## src/rtl/jtag_tap_sampled.sv

```systemverilog
// -----------------------------------------------------------------------------
// jtag_tap_sampled
//
// Target-side IEEE 1149.1 TAP controller whose JTAG pins are oversampled in the
// system clock domain. A slow, bit-banged TCK from a USB bridge is synchronized
// and edge-detected, and the 16-state TAP FSM, the instruction register and the
// BYPASS / IDCODE / USER data registers all advance on the detected edges.
// The USER register acts as a read/write mailbox between the host and fabric.
//
// Ports:
//   clk, rst_i         system clock, asynchronous active-high reset
//   tck, tms, tdi      JTAG inputs, asynchronous to clk
//   trst               JTAG test reset, active-high, asynchronous
//   tdo, tdo_en        JTAG data out (changes on TCK fall), enable in Shift-IR/DR
//   user_dr_i          value captured into USER in Capture-DR
//   user_dr_o          last value written through USER in Update-DR
//   user_update_o      one-clk pulse when user_dr_o is written
//   user_capture_o     one-clk pulse when user_dr_i is sampled
//   tap_state_o        current TAP state encoding
//   ir_o               current instruction
// -----------------------------------------------------------------------------
module jtag_tap_sampled #(
   parameter int                 IR_WIDTH     = 4,
   parameter int                 USER_WIDTH   = 32,
   parameter logic [31:0]        IDCODE_VALUE = 32'h1000_0FAB,
   parameter logic [IR_WIDTH-1:0] INSTR_IDCODE = IR_WIDTH'(4'h1),
   parameter logic [IR_WIDTH-1:0] INSTR_USER   = IR_WIDTH'(4'h8)
) (
   input  logic                  clk,
   input  logic                  rst_i,
   input  logic                  tck,
   input  logic                  tms,
   input  logic                  tdi,
   input  logic                  trst,
   output logic                  tdo,
   output logic                  tdo_en,
   input  logic [USER_WIDTH-1:0] user_dr_i,
   output logic [USER_WIDTH-1:0] user_dr_o,
   output logic                  user_update_o,
   output logic                  user_capture_o,
   output logic [3:0]            tap_state_o,
   output logic [IR_WIDTH-1:0]   ir_o
);

   typedef enum logic [3:0] {
      TLR     = 4'hF,
      RTI     = 4'hC,
      SEL_DR  = 4'h7,
      CAP_DR  = 4'h6,
      SH_DR   = 4'h2,
      EX1_DR  = 4'h1,
      PAUSE_DR = 4'h3,
      EX2_DR  = 4'h0,
      UPD_DR  = 4'h5,
      SEL_IR  = 4'h4,
      CAP_IR  = 4'hE,
      SH_IR   = 4'hA,
      EX1_IR  = 4'h9,
      PAUSE_IR = 4'hB,
      EX2_IR  = 4'h8,
      UPD_IR  = 4'hD
   } tap_state_e;

   typedef enum logic [1:0] {
      SEL_BYPASS,
      SEL_IDCODE,
      SEL_USER
   } dr_sel_e;

   // ---------------------------------------------------------------------------
   // Synchronizers: two flops per pin, plus a third on tck for edge detection.
   // ---------------------------------------------------------------------------
   logic [1:0] tck_sync_q, tck_sync_d;
   logic [1:0] tms_sync_q, tms_sync_d;
   logic [1:0] tdi_sync_q, tdi_sync_d;
   logic [1:0] trst_sync_q, trst_sync_d;
   logic       tck_prev_q, tck_prev_d;

   always_comb begin
      tck_sync_d  = {tck_sync_q[0], tck};
      tms_sync_d  = {tms_sync_q[0], tms};
      tdi_sync_d  = {tdi_sync_q[0], tdi};
      trst_sync_d = {trst_sync_q[0], trst};
      tck_prev_d  = tck_sync_q[1];
   end

   logic tck_rise, tck_fall, tms_s, tdi_s, trst_s;

   assign tck_rise = tck_sync_q[1] & ~tck_prev_q;
   assign tck_fall = ~tck_sync_q[1] & tck_prev_q;
   assign tms_s    = tms_sync_q[1];
   assign tdi_s    = tdi_sync_q[1];
   assign trst_s   = trst_sync_q[1];

   // ---------------------------------------------------------------------------
   // State and register declarations
   // ---------------------------------------------------------------------------
   tap_state_e            state_q, state_d, tap_next;
   logic [IR_WIDTH-1:0]   ir_q, ir_d;
   logic [IR_WIDTH-1:0]   ir_shift_q, ir_shift_d;
   logic [31:0]           idcode_shift_q, idcode_shift_d;
   logic                  bypass_q, bypass_d;
   logic [USER_WIDTH-1:0] user_shift_q, user_shift_d;
   logic [USER_WIDTH-1:0] user_dr_q, user_dr_d;
   logic                  user_update_q, user_update_d;
   logic                  user_capture_q, user_capture_d;
   logic                  tdo_q, tdo_d;
   dr_sel_e               dr_sel;

   // Any opcode other than IDCODE or USER (including all-ones) selects BYPASS.
   always_comb begin
      if (ir_q == INSTR_IDCODE)    dr_sel = SEL_IDCODE;
      else if (ir_q == INSTR_USER) dr_sel = SEL_USER;
      else                         dr_sel = SEL_BYPASS;
   end

   // ---------------------------------------------------------------------------
   // TAP next-state table (evaluated every cycle, applied only on tck_rise)
   // ---------------------------------------------------------------------------
   always_comb begin
      // NOTE: every output of a combinational block gets a default first, so no
      // path through the case statements can leave it unassigned (no latch).
      tap_next = state_q;
      case (state_q)
         TLR:      tap_next = tms_s ? TLR    : RTI;
         RTI:      tap_next = tms_s ? SEL_DR : RTI;
         SEL_DR:   tap_next = tms_s ? SEL_IR : CAP_DR;
         CAP_DR:   tap_next = tms_s ? EX1_DR : SH_DR;
         SH_DR:    tap_next = tms_s ? EX1_DR : SH_DR;
         EX1_DR:   tap_next = tms_s ? UPD_DR : PAUSE_DR;
         PAUSE_DR: tap_next = tms_s ? EX2_DR : PAUSE_DR;
         EX2_DR:   tap_next = tms_s ? UPD_DR : SH_DR;
         UPD_DR:   tap_next = tms_s ? SEL_DR : RTI;
         SEL_IR:   tap_next = tms_s ? TLR    : CAP_IR;
         CAP_IR:   tap_next = tms_s ? EX1_IR : SH_IR;
         SH_IR:    tap_next = tms_s ? EX1_IR : SH_IR;
         EX1_IR:   tap_next = tms_s ? UPD_IR : PAUSE_IR;
         PAUSE_IR: tap_next = tms_s ? EX2_IR : PAUSE_IR;
         EX2_IR:   tap_next = tms_s ? UPD_IR : SH_IR;
         UPD_IR:   tap_next = tms_s ? SEL_DR : RTI;
         default:  tap_next = TLR;
      endcase
   end

   // ---------------------------------------------------------------------------
   // Register next-state: captures/shifts on tck_rise, updates/tdo on tck_fall
   // ---------------------------------------------------------------------------
   always_comb begin
      state_d        = state_q;
      ir_d           = ir_q;
      ir_shift_d     = ir_shift_q;
      idcode_shift_d = idcode_shift_q;
      bypass_d       = bypass_q;
      user_shift_d   = user_shift_q;
      user_dr_d      = user_dr_q;
      tdo_d          = tdo_q;
      user_update_d  = 1'b0;
      user_capture_d = 1'b0;

      if (trst_s) begin
         // Test reset wins over any edge seen in the same cycle.
         state_d = TLR;
         ir_d    = INSTR_IDCODE;
      end else if (tck_rise) begin
         state_d = tap_next;
         // ir is also reset on the rise that enters TLR, so it already reads
         // IDCODE once five TMS-high clocks have been applied.
         if (state_q == TLR || tap_next == TLR) begin
            ir_d = INSTR_IDCODE;
         end
         case (state_q)
            CAP_IR: ir_shift_d = IR_WIDTH'(1);
            SH_IR:  ir_shift_d = {tdi_s, ir_shift_q[IR_WIDTH-1:1]};
            CAP_DR: begin
               case (dr_sel)
                  SEL_IDCODE: idcode_shift_d = IDCODE_VALUE;
                  SEL_USER: begin
                     user_shift_d   = user_dr_i;
                     user_capture_d = 1'b1;
                  end
                  default: bypass_d = 1'b0;
               endcase
            end
            SH_DR: begin
               case (dr_sel)
                  SEL_IDCODE: idcode_shift_d = {tdi_s, idcode_shift_q[31:1]};
                  // Written as shift-and-or so a 1-bit USER register works.
                  SEL_USER: user_shift_d = (user_shift_q >> 1)
                                         | (USER_WIDTH'(tdi_s) << (USER_WIDTH - 1));
                  default: bypass_d = tdi_s;
               endcase
            end
            default: ;
         endcase
      end else if (tck_fall) begin
         case (state_q)
            UPD_IR: ir_d = ir_shift_q;
            UPD_DR: begin
               if (dr_sel == SEL_USER) begin
                  user_dr_d     = user_shift_q;
                  user_update_d = 1'b1;
               end
            end
            SH_IR: tdo_d = ir_shift_q[0];
            SH_DR: begin
               case (dr_sel)
                  SEL_IDCODE: tdo_d = idcode_shift_q[0];
                  SEL_USER:   tdo_d = user_shift_q[0];
                  default:    tdo_d = bypass_q;
               endcase
            end
            default: ;
         endcase
      end
   end

   // ---------------------------------------------------------------------------
   // Flops
   // ---------------------------------------------------------------------------
   always_ff @(posedge clk or posedge rst_i) begin
      // NOTE: sequential state uses non-blocking assignments so every flop
      // samples the values from before this edge, regardless of statement order.
      if (rst_i) begin
         tck_sync_q     <= '0;
         tms_sync_q     <= '0;
         tdi_sync_q     <= '0;
         trst_sync_q    <= '0;
         tck_prev_q     <= 1'b0;
         state_q        <= TLR;
         ir_q           <= INSTR_IDCODE;
         ir_shift_q     <= '0;
         idcode_shift_q <= '0;
         bypass_q       <= 1'b0;
         user_shift_q   <= '0;
         user_dr_q      <= '0;
         user_update_q  <= 1'b0;
         user_capture_q <= 1'b0;
         tdo_q          <= 1'b0;
      end else begin
         tck_sync_q     <= tck_sync_d;
         tms_sync_q     <= tms_sync_d;
         tdi_sync_q     <= tdi_sync_d;
         trst_sync_q    <= trst_sync_d;
         tck_prev_q     <= tck_prev_d;
         state_q        <= state_d;
         ir_q           <= ir_d;
         ir_shift_q     <= ir_shift_d;
         idcode_shift_q <= idcode_shift_d;
         bypass_q       <= bypass_d;
         user_shift_q   <= user_shift_d;
         user_dr_q      <= user_dr_d;
         user_update_q  <= user_update_d;
         user_capture_q <= user_capture_d;
         tdo_q          <= tdo_d;
      end
   end

   // ---------------------------------------------------------------------------
   // Outputs
   // ---------------------------------------------------------------------------
   assign tdo            = tdo_q;
   assign tdo_en         = (state_q == SH_IR) || (state_q == SH_DR);
   assign user_dr_o      = user_dr_q;
   assign user_update_o  = user_update_q;
   assign user_capture_o = user_capture_q;
   assign tap_state_o    = state_q;
   assign ir_o           = ir_q;

endmodule

```

## config.mk

```make
export PLATFORM = ihp-sg13g2
export DESIGN_NAME = jtag_tap_sampled
export DESIGN_NICKNAME = d
export VERILOG_FILES = /design/src/rtl/jtag_tap_sampled.sv
export SDC_FILE = /design/constraint.sdc
export NUM_CORES = 1
export LEC_CHECK = 0
export ABC_AREA = 0
export BUFFER_PORTS_ARGS = -buffer_cell sg13g2_buf_2
export CAP_MARGIN = 40
export CORE_MARGIN = 24
export CORE_UTILIZATION = 55
export CTS_CLUSTER_DIAMETER = 100
export CTS_CLUSTER_SIZE = 4
export DETAILED_ROUTE_END_ITERATION = 10
export GPL_ROUTABILITY_DRIVEN = 0
export GPL_TIMING_DRIVEN = 0
export PLACE_DENSITY = 0.79
export SLEW_MARGIN = 40
export SYNTH_ARGS = -nofsm -noshare
export SYNTH_HDL_FRONTEND = slang
export SYNTH_SLANG_ARGS = --single-unit
```

## constraint.sdc

```tcl
create_clock -name clk -period 5.95 [get_ports clk]
set_clock_uncertainty 0.1 [all_clocks]
set_input_delay 0.595 -clock clk [delete_from_list [all_inputs] [get_ports clk]]
set_output_delay 0.595 -clock clk [all_outputs]
set_load 0.1 [all_outputs]
```

==> impl_results.md, run 1 <==
- Run status: finished, violations left
- Failing checks: max-fanout violations
- Max frequency: 461 MHz
- CP arrival: 1.47 ns
- Syn-to-layout area delta: 19.2%
- Synth unique cells: 29
- Row count: 35
- Most frequent CP cell: buf_2
- CTS buffer count: 49
- Share of cells above drive strength 1: 27.4%
- Grt Metal2 use: 19.2%
- Register area share after synthesis: 59.3%
- Worst-margin pin slew: 0.377 ns
- DRC: 0
- Cells after synthesis: 399
- Clock Latency Late Sink: 0.43 ns
- LEAKAGE: 0.455 uW
- Well Taps: 0
- Die ar.: 33400 sq um
- Post-Layout Inst Area: 11900 sq um
- Critical path endpoint category: output port
- HPWL after detailed placement: 12.8 mm
- Post-CTS sizing: 0
- CP cell instances: buf_16 > buf_1 > nand3b_1 > buf_2 > inv_1 > buf_2
- Max VDD drop: 1.94 mV
- Commonest cells after routing, fill and taps aside: 130 x mux2_1, 121 x dfrbpq_1, 85 x buf_2, 45 x buf_1, 39 x buf_4
- Post-layout min period: 2.17 ns
- Hold Fails Final Rpt: 0
- Core area: 17800 sq um
- Cell family with the largest share of critical-path delay: buffers and inverters
- Die height: 183 microns
- Total of max-cap violations: 0
- Deepest clock path buffer count: 3
- GR Metal4 Demand/Resource: 0.0537%
- Setup CP Type: flip-flop to output port
- Clock root cell: buf_4
- Setup ws final: 3.78 ns
- Slowest-stage cell, CP: buf_2
- Initial antenna violation count: 0
- Post-DRT Antenna Nets: 0
- Port bufs: 81
- Hold_buf cts: 0
- Syn Std Cell Area: 10000 sq um
- N_diodes: 0
- Die W: 183 microns
- CP Data Required Time: 5.26 ns
- #FFs+latches synth: 121
- CTS tree: built
- Yosys warning count: 1
- Reg clk slew, reported paths: 0.04 ns
- Area post-placement: 11000 sq um
- Setup Total Neg Slack: 0 ns
- Tot Pwr: 1810 uW
- Gr ovfl total: 0
- Routed vias: 3559
- Post-CTS setup buffer count: 0
- Crit-path max FO: 8
- Layer with the highest usage: Metal2
- Max-fanout violation count: 1
- Commonest non-fill, non-tap cell in the layout: mux2_1
- Fillcell total: 806
- Number of setup violations in the final report: 0
- Top Ports: 82
- Vias/cell: 6.18
- Pwr/cell area: 152 nW/um^2
- Pre-CTS setup slack: 4.09 ns
- H-tree Lvls: 5
- First-pass DRT Iterations: 4
- Iteration-0 DRC Markers: 223
- Largest net degree at the start of global routing: 17
- HP Class: flip-flop to flip-flop
- RSZ-0062 raised after global routing: no
- WP buf/inv: 5
- First-pass GRT wire length: 27.9 mm
- GRT Overall Usage: 7.35%
- Pins Over Slew Limit: 0
- Global routing Metal3 resource utilization: 11.1%
- Syn avg cell area: 25.1 sq um
- Synthesized Nets: 437
- Vias in the first global route: 3900
- Final worst path period share: 36.5%
- Starting Density: 56.2%
- Final WL: 17.7 mm
- Fin nets: 609
- Sink Count: 121
- CP Launch Type: flip-flop
- Slowest stage delay, CP: 0.24 ns
- Routed len/inst: 30.8 microns
- Max-slew headroom: 85.0%
[registers in the layout (all words and copies together) (netlist names)]
| name | count |
|---|---|
| idcode_shift_q | 32 |
| user_dr_o | 32 |
| user_shift_q | 32 |
| ir_o | 4 |
| ir_shift_q | 4 |
| tap_state_o | 4 |
| tck_sync_q | 2 |
| tdi_sync_q | 2 |
| tms_sync_q | 2 |
| trst_sync_q | 2 |
| bypass_q | 1 |
| tck_prev_q | 1 |
| tdo | 1 |
| user_capture_o | 1 |
| user_update_o | 1 |
[stage by stage]
stage | hold WS (ns) | utilization (%) | cells
floorplan | 0.0836 | - | 399
global placement | 0.0849 | 60.4 | 480
detailed placement | 0.0842 | 62.0 | 520
CTS | 0.0946 | 67.0 | 576
global route | 0.0958 | 67.0 | 576
finish | 0.0924 | 67.0 | 576
[per-layer routing]
layer,part of all wire [%],routed length (microns)
Metal2,55,9790
Metal3,44,7780
Metal4,0.91,161
Metal5,0,0
[Yosys cell counts, drive strengths merged]
library cell | n | share of area [%]
nor4 | 4 | 0.76
and4 | 2 | 0.29
nand3b | 1 | 0.13
a21oi | 3 | 0.27
nand4 | 2 | 0.22
nor2 | 8 | 0.58
and2 | 25 | 2.3
dfrbpq | 121 | 59
mux2 | 130 | 24
xnor2 | 1 | 0.15
nor2b | 1 | 0.091
or2 | 1 | 0.091
a21o | 1 | 0.13
nand2b | 19 | 1.9
inv | 15 | 0.82
o21ai | 17 | 1.5
a221oi | 1 | 0.15
or4 | 1 | 0.15
nand3 | 7 | 0.63
buf | 27 | 6.0
a22oi | 3 | 0.33
nor3 | 4 | 0.36
nand2 | 5 | 0.36
[power by group]
| group | switching, uW | total [uW] | internal (uW) |
|---|---|---|---|
| Clock | 247 | 650 | 402 |
| Combinational | 28.9 | 49.9 | 21.0 |
| Sequential | 2.41 | 1110 | 1110 |
[cell type report]
cell class	instances	area, sq um	area share (%)
sequential	121	5930	49.7
multi-input combinational	236	3400	28.5
timing repair buffer	121	1030	8.60
clock buffer	49	856	7.18
buffer	27	595	4.99
inverter	15	81.6	0.685
clock inverter	7	38.1	0.320
[path summary, 6_finish.rpt]
kind	start	endpoint	slack [ns]	cells after the start
max reg2reg	tap_state_o[1]	user_shift_q[18]	4.15	10
max	tap_state_o[1]	tdo_en	3.78	6
min in group asynchronous	rst_i	user_shift_q[8]	0.56	4
min	trst_sync_q[0]	trst_sync_q[1]	0.09	0
min reg2reg	trst_sync_q[0]	trst_sync_q[1]	0.09	0
max in group asynchronous	rst_i	idcode_shift_q[30]	4.54	6
[kinds of logic (layout without fill, tap and decap cells)]
| logic type | after synthesis | count (layout) | synth area share, % |
|---|---|---|---|
| AND/OR/NAND/NOR | 80 | 80 | 7.82 |
| buffers and inverters | 42 | 219 | 6.77 |
| multiplexers | 130 | 130 | 23.6 |
| flip-flops | 121 | 121 | 59.3 |
| AO/OA/AOI/OAI | 25 | 25 | 2.41 |
| XOR/XNOR | 1 | 1 | 0.145 |
No activity file was read; power rests on OpenSTA's default activity.
==> run 2: changes to the inputs <==
- CORE_UTILIZATION: 55 -> 51
- PLACE_DENSITY: 0.79 -> 0.77
- clock period: 5.95 -> 1.95 ns (I/O delays scaled with it)
==> run 2 against run 1 <==
  * The flow still finishes with violations (max-fanout violations)
  * Largest cell class unchanged
  * Setup slack got worse by 3.7 ns
  * Cell area increased by 7.0%
  * Die area increased by 5.8%
  * Sequential cell count unchanged
  * Utilization increased by 0.055 points
  * Final cell count increased by 1.9%
  * Combinational power increased to 3.3 times the previous value
  * Non-clock buffer count increased by 11
  * Register-to-register slack got worse by 4.0 ns
  * Clock power increased to 5.2 times the previous value
  * Clock-buffer cell count unchanged
  * Via count decreased by 0.84%
  * Critical endpoint is now user_shift_q[19]
==> impl_results.md, run 2 (synthesized netlist as in run 1, its figures left out) <==
- Initial antenna violation count: 0 (unchanged)
- Gr ovfl total: 0 (unchanged)
- Core area: 19000 sq um (was 17800 sq um)
- Placed cell count: 520 (unchanged)
- Vias in the first global route: 3949 (was 3900)
- Final WL: 17.9 mm (was 17.7 mm)
- Clock root cell: buf_8 (was buf_4)
- HPWL after detailed placement: 12.7 mm (was 12.8 mm)
- DRC: 0 (unchanged)
- Deepest clock path buffer count: 3 (unchanged)
- Die height: 188 microns (was 183 microns)
- Die W: 188 microns (was 183 microns)
- Run status: finished, violations left (unchanged)
- Well Taps: 0 (unchanged)
- Total of max-cap violations: 0 (unchanged)
- Reg clk slew, reported paths: 0.02 ns (was 0.04 ns)
- Setup CP Type: flip-flop to flip-flop (was flip-flop to output port)
- Fin cells: 587 (was 576)
- LEAKAGE: 0.514 uW (was 0.455 uW)
- Hold_sp: user_dr_i[2] (was trst_sync_q[0])
- Post-CTS setup buffer count: 0 (unchanged)
- Largest net degree at the start of global routing: 17 (unchanged)
- Row count: 36 (was 35)
- Commonest non-fill, non-tap cell in the layout: mux2_1 (unchanged)
- H-tree Lvls: 5 (unchanged)
- Post-DRT Antenna Nets: 0 (unchanged)
- CP Launch Type: flip-flop (unchanged)
- Failing checks: max-fanout violations (unchanged)
- Max frequency: 543 MHz
- FF-to-FF End: user_shift_q[19] (was user_shift_q[18])
- Pins Over Slew Limit: 0 (unchanged)
- Setup Total Neg Slack: 0 ns (unchanged)
- RSZ-0062 raised after global routing: no (unchanged)
- CP arrival: 1.98 ns (was 1.47 ns)
- Pwr/cell area: 544 nW/um^2 (was 152 nW/um^2)
- N_diodes: 0 (unchanged)
- Max-slew headroom: 85.6% (was 85.0%)
- Worst Hold End: user_shift_q[2] (was trst_sync_q[1])
- Crit-path max FO: 8 (unchanged)
- HP Class: input pin to flip-flop (was flip-flop to flip-flop)
- Fin nets: 620 (was 609)
- Commonest cells after routing, fill and taps aside: 130 x mux2_1, 121 x dfrbpq_1, 87 x buf_2, 43 x buf_1, 38 x buf_8 (was 130 x mux2_1, 121 x dfrbpq_1, 85 x buf_2, 45 x buf_1, 39 x buf_4)
- Final worst path period share: 94.4%
- Setup ws final: 0.108 ns (was 3.78 ns)
- Hold Fails Final Rpt: 0 (unchanged)
- Syn-to-layout area delta: 27.5% (was 19.2%)
- FF-to-FF path depth: 9 (was 10)
- CTS tree: built (unchanged)
- Worst-margin pin slew: 0.361 ns (was 0.377 ns)
- CTS buffer count: 49 (unchanged)
- Critical path endpoint category: flip-flop (was output port)
- Routed vias: 3529 (was 3559)
- GRT Overall Usage: 6.94% (was 7.35%)
- Post-layout min period: 1.84 ns
- First-pass DRT Iterations: 5 (was 4)
- Starting Density: 52.6% (was 56.2%)
- Routed len/inst: 30.5 microns (was 30.8 microns)
- Hold Path Stages: 3 (was 0)
- Vias/cell: 6.01 (was 6.18)
- Number of setup violations in the final report: 0 (unchanged)
- Clock Latency Late Sink: 0.36 ns (was 0.43 ns)
- Share of cells above drive strength 1: 27.4% (about the same)
- Top Ports: 82 (unchanged)
- Tot Pwr: 6940 uW (was 1810 uW)
- Reg-to-Reg Start: tap_state_o[1] (unchanged)
- Max-fanout violation count: 1 (unchanged)
- Iteration-0 DRC Markers: 146 (was 223)
- First-pass GRT wire length: 27.9 mm (about the same)
- Fillcell total: 811 (was 806)
- Pre-CTS setup slack: 0.119 ns (was 4.09 ns)
- Sink Count: 121 (unchanged)
- Port bufs: 81 (unchanged)
- Die ar.: 35400 sq um (was 33400 sq um)
- CP Data Required Time: 2.09 ns (was 5.26 ns)
- R2R Setup Slk: 0.11 ns (was 4.15 ns)
- Max VDD drop: 5.40 mV (was 1.94 mV)
run 2: final cells by class:
type | instances | area (sq um) | share of cell area [%]
clock buffer | 49 | 1500 | 11.8
timing repair buffer | 132 | 1210 | 9.48
inverter | 15 | 83.5 | 0.654
sequential | 121 | 5930 | 46.5
buffer | 27 | 595 | 4.67
clock inverter | 7 | 38.1 | 0.299
multi-input combinational | 236 | 3400 | 26.6
run 2: through the flow:
stage / cell area, sq um / utilization, % / hold WS [ns]
detailed placement: 11000 / 58.0 / 0.0842
global route: 12800 / 67.1 / 0.00357
global placement: 10700 / 56.5 / 0.0845
floorplan: 10000 / - / 0.0836
finish: 12800 / 67.1 / 0.0181
CTS: 12700 / 66.9 / 0.000310
run 2: routing by layer:
| metal | vias to the layer above | global-route usage (%) | wire length, microns |
|---|---|---|---|
| Metal5 | - | 0 | 0 |
| Metal4 | 0 | 0.0747 | 303 |
| Metal3 | 44 | 10.5 | 7490 |
| Metal2 | 1620 | 18.0 | 10100 |
| Metal1 | 1865 | - | - |
run 2: worst max path at each step:
| stage | slack, ns | depth (start not counted) | endpoint | from |
|---|---|---|---|---|
| floorplan | 0.39 | 1 | bypass_q | rst_i |
| global placement | -0.07 | 2 | user_update_o | rst_i |
| detailed placement | 0.12 | 9 | user_shift_q[12] | tap_state_o[1] |
| CTS | 0.11 | 9 | user_shift_q[12] | tap_state_o[1] |
| global route | 0.0008 | 9 | user_shift_q[19] | tap_state_o[1] |
| finish | 0.11 | 9 | user_shift_q[19] | tap_state_o[1] |
run 2: critical path, cell delays in order (launching register included):
cell and delay [ns]:
dfrbpq_1 0.20, buf_16 0.09, buf_1 0.15, nand2b_2 0.18
nor4_2 0.17, and4_1 0.22, buf_8 0.11, buf_16 0.08
buf_1 0.21, mux2_1 0.22
run 2: what timing repair did:
action | 4_1_cts | 5_1_grt
resized for setup | 0 | 2
hold buffers | 9 | 2
setup endpoints to repair | 0 | 3
hold endpoints to repair | 9 | 2
run 2: report_power, final:
part	internal, uW	switching, uW	total, uW
registers	3380	7.22	3390
logic	75.8	90.5	166
clock network	2440	947	3380
total	5890	1040	6940
==> run 3: changes to the inputs <==
- PLACE_DENSITY: 0.77 -> not set
- PLACE_DENSITY_LB_ADDON: not set -> 0.05
==> run 3 against run 2 <==
  * The run still ends with max-fanout violations unresolved
  * Fmax rose by 0.46%
  * Clock power is essentially flat
  * Register-to-register slack is essentially flat
  * Via count shrank 1.8%
  * Global-route usage shrank 0.42 points
  * Worst hold slack gained 0.00065 ns
  * Cell area is 0.77% lower
  * Critical path type unchanged
  * Die area is the same
  * Critical endpoint is now user_shift_q[3]
  * Utilization fell by 0.52 points
  * Combinational power decreased by 6%
==> impl_results.md, run 3 (synthesized netlist as in run 1, its figures left out) <==
- Run status: finished, violations left (unchanged)
- Failing checks: max-fanout violations (unchanged)
- Initial antenna violation count: 0 (unchanged)
- Clock Latency Late Sink: 0.36 ns (about the same)
- Top Ports: 82 (unchanged)
- Deepest clock path buffer count: 3 (unchanged)
- Number of setup violations in the final report: 0 (unchanged)
- Placed cell count: 520 (unchanged)
- CP Depth: 9 (unchanged)
- Die ar.: 35400 sq um (unchanged)
- Crit-path max FO: 8 (unchanged)
- Iteration-0 DRC Markers: 142 (was 146)
- Vias/cell: 5.97 (was 6.01)
- GRT Overall Usage: 6.52% (was 6.94%)
- Reg area: 5930 sq um (unchanged)
- WP buf/inv: 5 (unchanged)
- Slowest stage delay, CP: 0.22 ns (about the same)
- Post-CTS setup buffer count: 0 (unchanged)
- CTS tree: built (unchanged)
- WHS: 0.0187 ns (was 0.0181 ns)
- Hold Fails Final Rpt: 0 (unchanged)
- Hold Path Stages: 3 (unchanged)
- WL Metal2: 9.19 mm (was 10.1 mm)
- CP cell instances: buf_16 > buf_1 > nand2b_2 > nor4_2 > and4_1 > buf_8 > buf_16 > buf_1 > mux2_1 (unchanged)
- Metal3 wire len: 7.41 mm (was 7.49 mm)
- Cell family with the largest share of critical-path delay: buffers and inverters (unchanged)
- Die W: 188 microns (unchanged)
- Max-fanout violation count: 1 (unchanged)
- Routed len/inst: 28.8 microns (was 30.5 microns)
- Pwr/cell area: 547 nW/um^2 (was 544 nW/um^2)
- N_diodes: 0 (unchanged)
- Total of max-cap violations: 0 (unchanged)
- H-tree Lvls: 5 (unchanged)
- LEAKAGE: 0.512 uW (was 0.514 uW)
- Critical path endpoint category: flip-flop (unchanged)
- Max-slew headroom: 86.9% (was 85.6%)
- RSZ-0062 raised after global routing: no (unchanged)
- Commonest cells after routing, fill and taps aside: 130 x mux2_1, 121 x dfrbpq_1, 87 x buf_2, 43 x buf_1, 38 x buf_8 (unchanged)
- CP Launch Type: flip-flop (unchanged)
- CTS buffer count: 49 (unchanged)
- Max frequency: 545 MHz (was 543 MHz)
- Routed vias: 3466 (was 3529)
- FF-to-FF path depth: 9 (unchanged)
- CP Data Required Time: 2.09 ns (about the same)
- Multi-input logic area: 3400 sq um (unchanged)
- Pins Over Slew Limit: 0 (unchanged)
- Reg clk slew, reported paths: 0.02 ns (about the same)
- First-pass GRT wire length: 26.7 mm (was 27.9 mm)
- CP arrival: 1.97 ns (was 1.98 ns)
- Port bufs: 81 (unchanged)
- Largest net degree at the start of global routing: 17 (unchanged)
- Syn-to-layout area delta: 26.5% (was 27.5%)
- Tot Pwr: 6920 uW (was 6940 uW)
- Post-layout min period: 1.83 ns (was 1.84 ns)
- Max VDD drop: 4.98 mV (was 5.40 mV)
- Share of cells above drive strength 1: 27.7% (was 27.4%)
- DRC: 0 (unchanged)
- Fin nets: 614 (was 620)
- Gr ovfl total: 0 (unchanged)
- Sink Count: 121 (unchanged)
- Routed length on Metal4: 153 microns (was 303 microns)
- HP Class: input pin to flip-flop (unchanged)
- Commonest non-fill, non-tap cell in the layout: mux2_1 (unchanged)
- Die height: 188 microns (unchanged)
- Well Taps: 0 (unchanged)
- Vias in the first global route: 3981 (was 3949)
- Clock root cell: buf_8 (unchanged)
- Worst-margin pin slew: 0.330 ns (was 0.361 ns)
- Fin cells: 581 (was 587)
- Final worst path period share: 94.0% (was 94.4%)
- First-pass DRT Iterations: 4 (was 5)
- Starting Density: 52.6% (unchanged)
- Row count: 36 (unchanged)
- HPWL after detailed placement: 12.4 mm (was 12.7 mm)
- Setup CP Type: flip-flop to flip-flop (unchanged)
- Core area: 19000 sq um (unchanged)
- Post-DRT Antenna Nets: 0 (unchanged)
- Fillcell total: 851 (was 811)
- Final WL: 16.8 mm (was 17.9 mm)
- Slowest-stage cell, CP: and4_1 (unchanged)
-- run 3: layout make-up --
type | instances | share of cell area (%)
Clock buffer | 49 | 11.9
Sequential cell | 121 | 46.8
Buffer | 27 | 4.70
Inverter | 15 | 0.660
Clock inverter | 7 | 0.301
Timing Repair Buffer | 126 | 8.77
Multi-Input combinational cell | 236 | 26.8
-- run 3: repair_timing --
action,CTS,global route
gates resized for setup,0,2
hold buffers,5,0
endpoints found under the hold margin,5,0
setup endpoints to repair,0,3
-- run 3: worst reg2reg max path, stage delays in order (launching register included) --
cell and delay [ns]:
dfrbpq_1 0.20, buf_16 0.09, buf_1 0.13, nand2b_2 0.17, nor4_2 0.18, and4_1 0.22
buf_8 0.11, buf_16 0.08, buf_1 0.21, mux2_1 0.22
-- run 3: path summary, 6_finish.rpt --
check / startpoint / to / slack, ns
max reg2reg: tap_state_o[1] / user_shift_q[3] / 0.12
min in group asynchronous: rst_i / user_shift_q[9] / 0.29
min: user_dr_i[19] / user_shift_q[19] / 0.02
max in group asynchronous: rst_i / user_shift_q[5] / 0.84
min reg2reg: tms_sync_q[0] / tms_sync_q[1] / 0.09
max: tap_state_o[1] / user_shift_q[3] / 0.12
-- run 3: per-layer routing --
layer	track usage, %	vias to the layer above	share of wire (%)
Metal1	-	1855	-
Metal2	16.3	1589	55
Metal3	10.3	22	44
Metal4	0.0622	0	0.91
Metal5	0	-	0
-- run 3: per-stage QoR --
| step | setup WS (ns) | util [%] | setup TNS, ns | instance area [sq um] |
|---|---|---|---|---|
| floorplan | 0.386 | - | 0 | 10000 |
| global placement | -0.0942 | 56.5 | -8.61 | 10700 |
| global route | 0.0147 | 66.6 | 0 | 12700 |
| detailed placement | 0.110 | 58.0 | 0 | 11000 |
| CTS | 0.0843 | 66.6 | 0 | 12700 |
| finish | 0.117 | 66.6 | 0 | 12700 |
-- run 3: power by group --
group          switching, uW  internal [uW]  total, uW
combinational           86.9           69.3        156
sequential              7.06           3380       3390
clock                    937           2430       3370
total                   1030           5890       6920
